File: src/rtl/angle_wrap.sv
// Wraps a signed 16.16 degree angle into [-90, +90) by exact restoring mod-180 reduction.
// Build option: define ANGLE_WRAP_POLE_EN to compute near_pole; otherwise near_pole is tied to 0.
module angle_wrap #(
    parameter logic [31:0] POLE_TOL = 32'h0000_0100
) (
    input  logic        clk,
    input  logic        rst_n,
    input  logic        in_valid,
    output logic        in_ready,
    input  logic [31:0] angle_in,
    output logic        out_valid,
    input  logic        out_ready,
    output logic [31:0] angle_out,
    output logic        near_pole
);

    localparam logic [32:0] DEG180_W = 33'h0_00B4_0000;
    localparam logic [31:0] DEG180   = 32'h00B4_0000;
    localparam logic [31:0] DEG90    = 32'h005A_0000;

    typedef enum logic [1:0] {IDLE, ITER, FIX, DONE} state_t;

    state_t      state;
    logic [32:0] rem;
    logic        sign;
    logic [2:0]  k;
    logic        idle_q;
    logic        ov_q;
    logic [31:0] ang_q;

    logic [32:0] ext;
    logic [32:0] mag;
    logic [32:0] step_div;
    logic [31:0] folded;
    logic [31:0] result;

    // 33-bit magnitude so that -2^31 stays exact
    always_comb begin
        ext      = {angle_in[31], angle_in};
        mag      = angle_in[31] ? (33'd0 - ext) : ext;
        step_div = DEG180_W << k;
        folded   = (sign && rem != 33'd0) ? (DEG180 - rem[31:0]) : rem[31:0];
        result   = (folded >= DEG90) ? (folded - DEG180) : folded;
    end

    // out_valid rises one cycle after DONE is entered, giving the 10-cycle latency
    always_ff @(posedge clk) begin
        if (rst_n) begin
            state  <= IDLE;
            idle_q <= 1'b1;
            ov_q   <= 1'b0;
            ang_q  <= 32'd0;
            rem    <= 33'd0;
            sign   <= 1'b0;
            k      <= 3'd0;
        end else begin
            case (state)
                IDLE: begin
                    if (in_valid) begin
                        rem    <= mag;
                        sign   <= angle_in[31];
                        k      <= 3'd7;
                        idle_q <= 1'b0;
                        state  <= ITER;
                    end
                end
                ITER: begin
                    if (rem >= step_div)
                        rem <= rem - step_div;
                    k <= k - 3'd1;
                    if (k == 3'd0)
                        state <= FIX;
                end
                FIX: begin
                    ang_q <= result;
                    state <= DONE;
                end
                DONE: begin
                    if (!ov_q) begin
                        ov_q <= 1'b1;
                    end else if (out_ready) begin
                        ov_q   <= 1'b0;
                        idle_q <= 1'b1;
                        state  <= IDLE;
                    end
                end
                default: state <= IDLE;
            endcase
        end
    end

    // Gated with reset so in_ready is low while reset is held and high right after release
    assign in_ready  = idle_q & ~rst_n;
    assign out_valid = ov_q;
    assign angle_out = ang_q;

`ifdef ANGLE_WRAP_POLE_EN
    localparam logic signed [31:0] POLE_LIM = -32'sh005A_0000 + $signed(POLE_TOL);
    logic pole_q;

    always_ff @(posedge clk) begin
        if (rst_n)
            pole_q <= 1'b0;
        else if (state == FIX)
            pole_q <= ($signed(result) <= POLE_LIM);
    end

    assign near_pole = pole_q;
`else
    logic unused_pole_tol;
    assign unused_pole_tol = ^POLE_TOL;
    assign near_pole = 1'b0;
`endif

endmodule

File: config.mk
export PLATFORM = ihp-sg13g2
export DESIGN_NAME = angle_wrap
export DESIGN_NICKNAME = d
export VERILOG_FILES = /design/src/rtl/angle_wrap.sv
export SDC_FILE = /design/constraint.sdc
export NUM_CORES = 1
export LEC_CHECK = 0
export ABC_AREA = 1
export BUFFER_PORTS_ARGS = -buffer_cell sg13g2_buf_2
export CORE_ASPECT_RATIO = 0.9
export CORE_MARGIN = 20
export CORE_UTILIZATION = 50
export DETAILED_ROUTE_END_ITERATION = 7
export PLACE_DENSITY = 0.7
export SLEW_MARGIN = 5
export SYNTH_ARGS = -nofsm -noshare
export SYNTH_HDL_FRONTEND = slang
export SYNTH_SLANG_ARGS = --single-unit
File: constraint.sdc
create_clock -name clk -period 2.6 [get_ports clk]
set_input_delay 0.39 -clock clk [delete_from_list [all_inputs] [get_ports clk]]
set_output_delay 0.39 -clock clk [all_outputs]
set_load 0.01 [all_outputs]
# Word level (Yosys, flattened, before mapping)
# Cells that the tools add are included.
# word_totals
register_bits	73
out_inout_bits	35
wordCells	55
# op_classes
add_sub_neg	5
n_lt_le_gt_ge	2
eq_ne	8
n_shift	1
n_mux	19
bitwise_logic	2
n_reduce_logical	11
# op_table
operator	count
$mux 33	3
$pmux 33 s2	1
$mux 32	2
$ge 33x33->1	1
$reduce_bool 33->1	1
$shl 24x3->33 const A	1
$sub 1x32->33 const A	1
$sub 33x33->33	1
$ge 32x23->1 const B	1
$sub 24x32->32 const A	1
$sub 32x24->32 const B	1
$ne 2x2->1 const B	5
$mux 2	4
$pmux 2 s4	1
$reduce_and 4->1	2
$pmux 3 s2	1
$mux 1	5
$eq 2x2->1 const B	2
$reduce_and 2->1	2
$reduce_bool 2->1	2
$logic_not 3->1	1
$mux 3	1
$reduce_and 3->1	1
$sub 3x1->3 const B	1
other kinds (6)	6

# Depth between registers and ports, before layout
# Gate-level depths: netlist (run 1).
# depth
word_depth	5
depth_mapped	26
depth_no_buf	24

# Worst setup path after synthesis (run 1)
# OpenSTA, ideal clock, no wires.
# synth_path
path_type	in2reg
start	input angle_in[1]
end	register rem[29]
arrival_time_ns	2.066
t_required_ns	2.483
slack_ns	0.417
path_stages	18
n_path_buf	0
path_cell_list	nor2_2 nand4_1 nor3_2 nand4_1 nor3_2 nand4_1 nor3_2 nand3_1 nor3_2 nand2_2 nor2b_2 nand2_2 nand2_2 nand2b_2 nand3_1 nand2_1 nor2_2 nor2_2
# synth_between
elab_chain_len	4
# synth_lines
element	line	text
from (decl)	10	input logic [31:0] angle_in,
$sub 1x32->33	40	mag = angle_in[31] ? (33'd0 - ext) : ext;
$mux 33	40	
$mux 33	59	if (in_valid) begin
$pmux 33 s2	57	case (state)
to (signal assigned)	60	rem <= mag;
to (signal assigned)	69	rem <= rem - step_div;
to (decl)	24	logic [32:0] rem;
# No other way between the ends. The select of a mux whose other input is x is not followed.
# A chain may end at the register's enable or synchronous reset.

# Worst setup path in the final report (run 1)
# layout_path
start	register rem[3]
end	register ang_q[15], in the netlist angle_out[15]
# layout_between
elab_chain_len	5
word_cells_on_any_way	7
# layout_lines
element	line	text
parallel branches: the longest is 2 deep, another holds $sub 24x32->32	-	
$mux 32 *	42	folded = (sign && rem != 33'd0) ? (DEG180 - rem[31:0]) : rem[31:0];
$sub 32x24->32 / $ge 32x23->1 (equally long branches)	43	result = (folded >= DEG90) ? (folded - DEG180) : folded;
$mux 32 *	43	
to (signal assigned)	75	ang_q <= result;
to (decl)	29	logic [31:0] ang_q;
# Mark *: on every way between the ends.

==> results of run 1 <==
[logic make-up (layout without fill, tap and decap cells)]
kind of cell    count (synthesis)  in the layout  synth area share [%]
compound gates                161            161                  14.9
xor+xnor                       54             54                  7.76
buf+inv                       130            282                  8.73
flops                          73             73                  35.4
other cells                     2             74                 0.144
simple gates                  399            399                  33.1
[worst reg2reg max path, delay by kind of cell (launching register included)]
kind / cells / stage delay [ns]
xor gates and xnor gates: 1 / 0.17
and+or+nand+nor: 5 / 0.74
buffers and inverters: 17 / 1.18
DFF: 1 / 0.20
AOI/OAI and AO/OA: 2 / 0.23
[layer usage]
metal   routed length [µm]  GRT usage [%]  part of all wire, %  up-vias
Metal1                   -              -                    -     3080
Metal2               11100           20.7                   49     2629
Metal3               10300           14.9                   46      202
Metal4                1020              0                  4.6        0
Metal5                   0              0                    0        -
[power breakdown]
group | switching (mW) | internal [mW]
Clock | 0.413 | 0.927
Combinational | 0.955 | 0.623
Sequential | 0.119 | 1.76
Total | 1.49 | 3.32
[area by class of cell]
| cell class | instances | area, µm² |
|---|---|---|
| Multi-Input combinational cell | 614 | 5700 |
| Fill cell | 1031 | 6680 |
| Timing Repair Buffer | 160 | 1340 |
| Tie cell | 74 | 537 |
| Sequential cell | 73 | 3580 |
| Clock inverter | 7 | 38.1 |
| Inverter | 98 | 555 |
| Clock buffer | 17 | 749 |
[final timing paths]
kind            startpoint  depth (start not counted)       endpoint  slack (ns)
max reg2reg         rem[3]                         25  angle_out[15]       -0.04
min          angle_out[29]                          2  angle_out[29]        0.30
min reg2reg  angle_out[29]                          2  angle_out[29]        0.30
max                 rem[3]                         25  angle_out[15]       -0.04
[cell usage in the layout (no fill, tap or decap), types with 3 or more instances in the layout]
cell type	synthesis	final
sg13g2_dfrbpq_1	73	69
sg13g2_nor2b_2	5	6
sg13g2_dfrbpq_2	0	4
sg13g2_nor3_2	8	8
sg13g2_inv_2	5	6
sg13g2_buf_16	0	16
sg13g2_nor3_1	12	12
sg13g2_nor2_2	8	9
sg13g2_buf_2	2	76
sg13g2_a22oi_1	7	7
sg13g2_nand3b_1	4	4
sg13g2_nor2_1	71	70
sg13g2_xnor2_1	42	42
sg13g2_nor2b_1	21	20
sg13g2_nand4_1	10	10
sg13g2_nand2b_1	5	5
sg13g2_a21oi_2	3	8
sg13g2_nand2_2	17	27
sg13g2_nand3_1	62	62
sg13g2_buf_1	19	81
sg13g2_nand2_1	172	162
sg13g2_a21oi_1	76	71
sg13g2_inv_1	92	97
sg13g2_o21ai_1	71	71
sg13g2_tiehi	1	73
sg13g2_xor2_1	12	12
sg13g2_buf_8	2	3
[state kept, by name (all words and copies together) (netlist names)]
signal / cells
idle_q: 1
sign: 1
k: 3
angle_out: 32
rem: 33
state: 2
out_valid: 1
[stage by stage]
step / cell area, µm² / std cells / utilization (%) / power (mW)
floorplan: 10600 / 891 / - / 2.95
global placement: 11300 / 975 / 58.7 / 3.27
detailed placement: 11300 / 975 / 58.7 / 3.32
CTS: 12100 / 999 / 62.8 / 4.68
global route: 12500 / 1043 / 65.2 / 5.07
finish: 12500 / 1043 / 65.2 / 4.80
[timing repair]
item,CTS,global route
setup buffers,0,47
setup endpoints to repair,0,27
resized for setup,0,28
==> impl_metrics.toml, run 1 <==
[status]
outcome = "complete, but fails checks"
violated_checks = "max-fanout violations, negative setup slack"

[setup_path]
max_stage_delay_ns = 0.20
crit_required_ns = 2.77
worst-setup-path-type = "reg2reg"
crit_fanout = 3
startpoint_type = "flip-flop"
critical_path_at_ns = 2.81
crit_path_top_delay_cell = "sg13g2_dfrbpq_2"
cp-end-kind = "flip-flop"
cp_common_cell = "sg13g2_buf_1"
worst_path_dominant_cell_family = "buffers and inverters"
critPathBufInv = 17

[route]
initialDrtViolationCount = 269
drt_pass1_iterations = 5
via_per_inst = 5.67
detailroute.via_count = 5911
final_routed_drc_violation_total = 0
wl_um = 22500
antenna_viol_nets_final = 0
wire_per_inst_um = 21.5

[floorplanning]
design.core.area_mm2 = 0.0192
tap-cell-count = 0
io-pin-count = 71
fp.dieW_um = 190
design.die.area_mm2 = 0.0332
initial_cell_density_of_the_core_pct = 52.7
placementRows = 34
fp.dieH_um = 175

[sta]
final_max_slew_viol_count = 0
hold_viol = 0
fin_ws_ns = -0.0408
worstMarginPinSlew_ns = 0.409
period_needed_ns = 2.64
worst_hold_slack_ns = 0.301
rsz0062_at_grt = "true"
slew_headroom_pct = 83.7
setup_viol = 1
post-route-period-util_pct = 102
finalClockSkew_ns = 0.0113
max_freq_mhz = 379
total_negative_setup_slack_ns = -0.0408
number_of_max_fanout_violations_in_the_final_report = 1

[synthesis]
yosys.cell_types.count = 34
synth.yosys.seq_area_share_pct = 35.4
yosys_register_bits = 73
mappedNetlistArea_mm2 = 0.0101
synth.cells.most_frequent = "172 x sg13g2_nand2_1, 92 x sg13g2_inv_1, 76 x sg13g2_a21oi_1"
synth_largest_area_cell = "sg13g2_dfrbpq_1"
synth.area.top_cells = "sg13g2_dfrbpq_1 35%, sg13g2_nand2_1 12%, sg13g2_a21oi_1 6.8%"
synth_top_area_share_pct = 35.4
postSynthCellCount = 819
post_synth.cell_area_avg_um2 = 12.3
commonest_register_cell_after_synthesis = "sg13g2_dfrbpq_1"
synthesis.yosys.warnings = 1
synthMostInstantiatedCell = "sg13g2_nand2_1"

[clock_tree]
cts_inserted_buffers = 17
cts_clock_pin_slew_for_the_worst_setup_and_hold_paths_ns = 0.03
cts_buffer_depth = 2
worst_skew_pair.late_latency_ns = 0.30
cts_max_level = 4
clock_sink_count = 73
cts_tree = "done"
root_buffer = "sg13g2_buf_8"
cts-hold-fix-buffers = 0

[layout]
drive_above_1_share_pct = 16.0
num_antenna_cells = 0
design.final.nets = 1074
area_delta_synth_final_pct = 23.8

[power]
vdd_ir_drop_max_uv = 6290
power_leakage_nw = 481
power-per-cell-area_mw_per_mm2 = 384

[global_routing]
grt_pass1_wl_um = 34200
antenna_found_initial = 0
grt_pass1_vias = 5640
grt-ovfl-total = 0
grt_start_max_net_pins = 17
grt_use_total_pct = 8.74

[min_path]
hp-class = "reg2reg"

[place]
place_congestion = 0.503
place_ws_ns = -0.00671
place.detailed.hpwl_um = 17100
place.port_buffers = 69

[flow_run]
cap_violations = 0
Note: power is estimated with default switching activity, not from simulation.
==> run 2: changes to the inputs <==
Settings changed: REMOVE_ABC_BUFFERS from default to 1.
==> impl_metrics.toml, run 2 (synthesized netlist as in run 1, its figures left out) <==
[setup_path]
critical_path_at_ns = 2.66
cp-end-kind = "flip-flop"
ordered_cell_list_for_the_critical_path = "inv_2 > nand3b_1 > nor3_2 > nand3_1 > nor3_2 > nand4_1 > buf_1 > nor2b_2 > nand3_1 > nand2_2 > inv_2 > nand2_2 > nand3_1 > nand2_2 > buf_1 > buf_1 > buf_1 > buf_1 > nand2_1 > nor2b_1 > o21ai_1 > a21oi_1"
crit_path_top_delay_cell = "sg13g2_dfrbpq_2"
worst-setup-path-type = "reg2reg"
crit_required_ns = 2.77
startpoint_type = "flip-flop"
critPathBufInv = 7
crit_fanout = 5
worst_path_dominant_cell_family = "simple AND/OR/NAND/NOR gates"
cp_common_cell = "sg13g2_buf_1"
max_stage_delay_ns = 0.20

[power]
power_frac_seq_pct = 39.4
power_leakage_nw = 479
fin_total_pwr_mw = 4.77
share_clk_of_total_power_pct = 27.7
combinationalPowerShare_pct = 32.9
p_int_mw = 3.32
power-per-cell-area_mw_per_mm2 = 385
vdd_ir_drop_max_uv = 15900
switch_share_pct = 30.4
switching_power_mw = 1.45

[flow_run]
cap_violations = 0

[route]
final_routed_drc_violation_total = 0
initialDrtViolationCount = 315
wl_um = 22000
via_per_inst = 5.59
drt_pass1_iterations = 4
detailroute.via_count = 5790
antenna_viol_nets_final = 0
wire_per_inst_um = 21.3

[clock_tree]
clock_sink_count = 73
cts_buffer_depth = 2
root_buffer = "sg13g2_buf_8"
cts-hold-fix-buffers = 0
cts_tree = "done"
cts_clock_pin_slew_for_the_worst_setup_and_hold_paths_ns = 0.03
worst_skew_pair.late_latency_ns = 0.30
cts_max_level = 4
cts_inserted_buffers = 17

[sta]
period_needed_ns = 2.49
hold_viol = 0
post-route-period-util_pct = 95.7
fin_ws_ns = 0.111
number_of_max_fanout_violations_in_the_final_report = 1
worstMarginPinSlew_ns = 0.376
final_max_slew_viol_count = 0
rsz0062_at_grt = "true"
max_freq_mhz = 402
slew_headroom_pct = 85.0
finalClockSkew_ns = 0.00928
setup_viol = 0

[place]
place.detailed.hpwl_um = 17200
place.port_buffers = 69
numPlacedInstances = 973
place_ws_ns = -0.0398
place_congestion = 0.506

[floorplanning]
placementRows = 34
design.core.area_mm2 = 0.0192
fp.dieW_um = 190
design.die.area_mm2 = 0.0332
io-pin-count = 71
fp.dieH_um = 175
initial_cell_density_of_the_core_pct = 52.7
tap-cell-count = 0

[global_routing]
antenna_found_initial = 0
grt-ovfl-total = 0
groute.layer.metal2.usage_pct = 21.0
globalRoutemetal4Util_pct = 0.0268
grt_busiest_layer = "Metal2"
grt_use_total_pct = 8.75
grt_start_max_net_pins = 17
grt_pass1_wl_um = 34000
grt_pass1_vias = 5660
global_route.usage.metal3_pct = 14.6

[layout]
postLayoutCoreUtil_pct = 64.6
largest_register_ffs = 33
num_antenna_cells = 0
area_delta_synth_final_pct = 22.7
max_flop_register = "rem"
most-common-layout-cells = "170 x sg13g2_nand2_1, 95 x sg13g2_inv_1, 75 x sg13g2_a21oi_1, 75 x sg13g2_buf_1, 73 x sg13g2_tiehi"
final-instance-count-excl-fill = 1035
mostFrequentLayoutCell = "sg13g2_nand2_1"
drive_above_1_share_pct = 15.3
design.final.nets = 1066
layout.filler_cells = 1100

[status]
violated_checks = "max-fanout violations"
outcome = "complete, but fails checks"

[min_path]
hp-class = "reg2reg"
[run 2: cell count changes in the layout (fill, tap and decap cells not counted), sizes merged]
| cell | delta |
|---|---|
| buf | -8 |
[run 2: metal layers]
layer	wire [µm]	share of wire, %	vias up
Metal3	9840	45	163
Metal4	894	4.1	0
Metal1	-	-	3056
Metal5	0	0	-
Metal2	11300	51	2571
[run 2: repair_timing]
action / 4_1_cts / 5_1_grt
cloned: 0 / 0
pin swaps: 5 / 19
setup endpoints to repair: 13 / 28
gates resized for setup: 1 / 22
hold endpoints to repair: 0 / 0
setup buffers: 3 / 35
[run 2: worst paths after layout]
path | from | endpoint | slack, ns | cells after the start
min reg2reg | angle_out[20] | angle_out[20] | 0.30 | 2
max | rem[3] | angle_out[24] | 0.11 | 22
min | angle_out[20] | angle_out[20] | 0.30 | 2
max reg2reg | rem[3] | angle_out[24] | 0.11 | 22
[run 2: area by class of cell]
class                      count  area, µm²  share of cell area (%)
inverter                      98        555                    4.48
multi-input combinational    614       5660                    45.7
sequential                    73       3590                    28.9
clock buffer                  17        749                    6.05
timing repair buffer         152       1270                    10.2
clock inverter                 7       38.1                   0.307
tie                           74        537                    4.33
[run 2: power groups by stage]
stage / combinational (mW) / clock (mW) / sequential (mW)
after CTS: 1.45 / 1.35 / 1.88
after detailed placement: 1.42 / 0 / 1.89
final: 1.57 / 1.32 / 1.88
after global routing: 1.75 / 1.39 / 1.90
after global placement: 1.39 / 0 / 1.88
after floorplan: 1.03 / 0 / 1.87
[run 2: worst reg2reg max path, stage by stage, from the launching register on]
cell and delay [ns]:
sg13g2_dfrbpq_2 0.20, sg13g2_inv_2 0.04, sg13g2_nand3b_1 0.14, sg13g2_nor3_2 0.14, sg13g2_nand3_1 0.20, sg13g2_nor3_2 0.16
sg13g2_nand4_1 0.19, sg13g2_buf_1 0.12, sg13g2_nor2b_2 0.10, sg13g2_nand3_1 0.11, sg13g2_nand2_2 0.08, sg13g2_inv_2 0.05
sg13g2_nand2_2 0.04, sg13g2_nand3_1 0.13, sg13g2_nand2_2 0.08, sg13g2_buf_1 0.09, sg13g2_buf_1 0.07, sg13g2_buf_1 0.06
sg13g2_buf_1 0.06, sg13g2_nand2_1 0.06, sg13g2_nor2b_1 0.07, sg13g2_o21ai_1 0.08, sg13g2_a21oi_1 0.07
[run 2: metrics by stage]
stage	instance area (µm²)	setup TNS, ns	hold slack, ns
floorplan	10300	0	0.275
global placement	11200	0	0.293
detailed placement	11200	-0.0890	0.297
CTS	12100	0	0.287
global route	12400	-0.393	0.305
finish	12400	0	0.301
==> run 3: changes to the inputs <==
Settings changed: ABC_AREA 1 to 0, CORE_MARGIN 20 to 22, REMOVE_ABC_BUFFERS 1 to default.
==> impl_metrics.toml, run 3 <==
[status]
outcome = "complete, but fails checks"
violated_checks = "max-fanout violations"

[route]
drt_metal2_wl_um = 11600
highest-signal-layer = "Metal5"
via_per_inst = 6.08
detailroute.via_count = 6361
drt_pass1_iterations = 4
antenna_viol_nets_final = 0
wl_um = 25100
final_routed_drc_violation_total = 0
detailroute.wirelength.metal4_um = 704
wl_metal3_um = 12800
wire_per_inst_um = 24.0
initialDrtViolationCount = 381

[floorplanning]
initial_cell_density_of_the_core_pct = 51.4
design.core.area_mm2 = 0.0223
fp.dieH_um = 188
fp.dieW_um = 204
placementRows = 37
tap-cell-count = 0
design.die.area_mm2 = 0.0382
io-pin-count = 71

[synthesis]
synth_top_area_share_pct = 31.2
synth.area.top_cells = "sg13g2_dfrbpq_1 31%, sg13g2_nor2_1 7.9%, sg13g2_xnor2_1 7.7%"
synthMostInstantiatedCell = "sg13g2_nor2_1"
synthesis.yosys.warnings = 1
commonest_register_cell_after_synthesis = "sg13g2_dfrbpq_1"
synth_largest_area_cell = "sg13g2_dfrbpq_1"
mappedNetlistArea_mm2 = 0.0115
post_synth.cell_area_avg_um2 = 12.8
postSynthCellCount = 894
synth.yosys.seq_area_share_pct = 31.2
yosys_register_bits = 73
yosys.cell_types.count = 36
synth.cells.most_frequent = "124 x sg13g2_nor2_1, 84 x sg13g2_o21ai_1, 80 x sg13g2_nand2_1"

[clock_tree]
cts_setup_buffers = 0
worst_skew_pair.late_latency_ns = 0.30
cts_inserted_buffers = 17
clock_sink_count = 73
post_cts_resized = 0
root_buffer = "sg13g2_buf_8"
cts-hold-fix-buffers = 0
cts_buffer_depth = 2
cts_max_level = 4
cts_clock_pin_slew_for_the_worst_setup_and_hold_paths_ns = 0.03
cts_tree = "done"

[place]
place_ws_ns = 0.365
place_congestion = 0.532
place.detailed.hpwl_um = 20100
place.port_buffers = 69
post_dp_cell_area_mm2 = 0.0124
numPlacedInstances = 1023

[layout]
final-instance-count-excl-fill = 1047
most-common-layout-cells = "124 x sg13g2_nor2_1, 84 x sg13g2_o21ai_1, 80 x sg13g2_nand2_1, 75 x sg13g2_buf_1, 74 x sg13g2_a21oi_1"
final_cell_area_mm2 = 0.0132
layout.filler_cells = 1287
num_antenna_cells = 0
postLayoutCoreUtil_pct = 59.1
max_flop_register = "rem"
design.final.nets = 1078
largest_register_ffs = 33
area_delta_synth_final_pct = 15.0
drive_above_1_share_pct = 9.26
mostFrequentLayoutCell = "sg13g2_nor2_1"

[global_routing]
antenna_found_initial = 0
grt_pass1_vias = 6465
grt_start_max_net_pins = 17
grt_pass1_wl_um = 39800
grt_use_total_pct = 8.72
grt-ovfl-total = 0

[power]
fin_total_pwr_mw = 5.27
power_leakage_nw = 623
vdd_ir_drop_max_uv = 15100
power-per-cell-area_mw_per_mm2 = 400

[setup_path]
worst-setup-path-type = "reg2reg"
startpoint_type = "flip-flop"
cp-end-kind = "flip-flop"
critical_path_at_ns = 2.47
crit_required_ns = 2.77
crit_fanout = 8

[min_path]
hp-class = "reg2reg"

[sta]
period_needed_ns = 2.29
fin_ws_ns = 0.309
max_freq_mhz = 437
hold_viol = 0
worst_hold_slack_ns = 0.280
post-route-period-util_pct = 88.1
number_of_max_fanout_violations_in_the_final_report = 1
finalClockSkew_ns = 0.0168
worstMarginPinSlew_ns = 0.406
final_max_slew_viol_count = 0
rsz0062_at_grt = "false"
slew_headroom_pct = 83.8
setup_viol = 0
total_negative_setup_slack_ns = 0

[flow_run]
cap_violations = 0
-- run 3: where the power goes --
group          total, mW  internal (mW)  switching, mW
Combinational       2.02          0.806           1.22
Clock               1.33          0.928          0.406
Sequential          1.91           1.77          0.147
-- run 3: metal layers --
layer / GRT usage, % / vias to the layer above
Metal5: 0 / -
Metal4: 0 / 2
Metal3: 15.9 / 133
Metal2: 19.2 / 2906
Metal1: - / 3320
-- run 3: final cells by class --
class	instances	area, µm²	share of cell area (%)
tie cells	74	537	4.08
clock inverters	7	38.1	0.289
inverters	24	132	1.01
repair buffers	146	1190	9.06
multi-input cells	706	6940	52.7
flip-flops and latches	73	3580	27.2
clock buffers	17	749	5.69
-- run 3: kinds of logic after synthesis --
logic type / share of synthesized area, %
AOI/OAI and AO/OA: 17.5
xor gates and xnor gates: 9.88
buffers and inverters: 8.03
DFF: 31.2
muxes: 1.27
other: 0.127
and+or+nand+nor: 32.0
-- run 3: path summary, 6_finish.rpt --
check	from	end	slack (ns)	depth (start not counted)
setup reg to reg	rem[0]	angle_out[21]	0.31	12
hold / removal	angle_out[25]	angle_out[25]	0.28	2
setup / recovery	rem[0]	angle_out[21]	0.31	12
hold reg to reg	angle_out[25]	angle_out[25]	0.28	2
-- run 3: worst max-delay path, stage by stage, from the launching register on --
cell	delay, ns
sg13g2_dfrbpq_1	0.23
sg13g2_or4_1	0.26
sg13g2_or3_1	0.19
sg13g2_buf_1	0.16
sg13g2_or3_1	0.19
sg13g2_a22oi_1	0.14
sg13g2_mux2_1	0.21
sg13g2_nor4_2	0.18
sg13g2_nand3_1	0.14
sg13g2_buf_1	0.17
sg13g2_nand2_1	0.07
sg13g2_mux2_1	0.17
sg13g2_a21oi_1	0.07
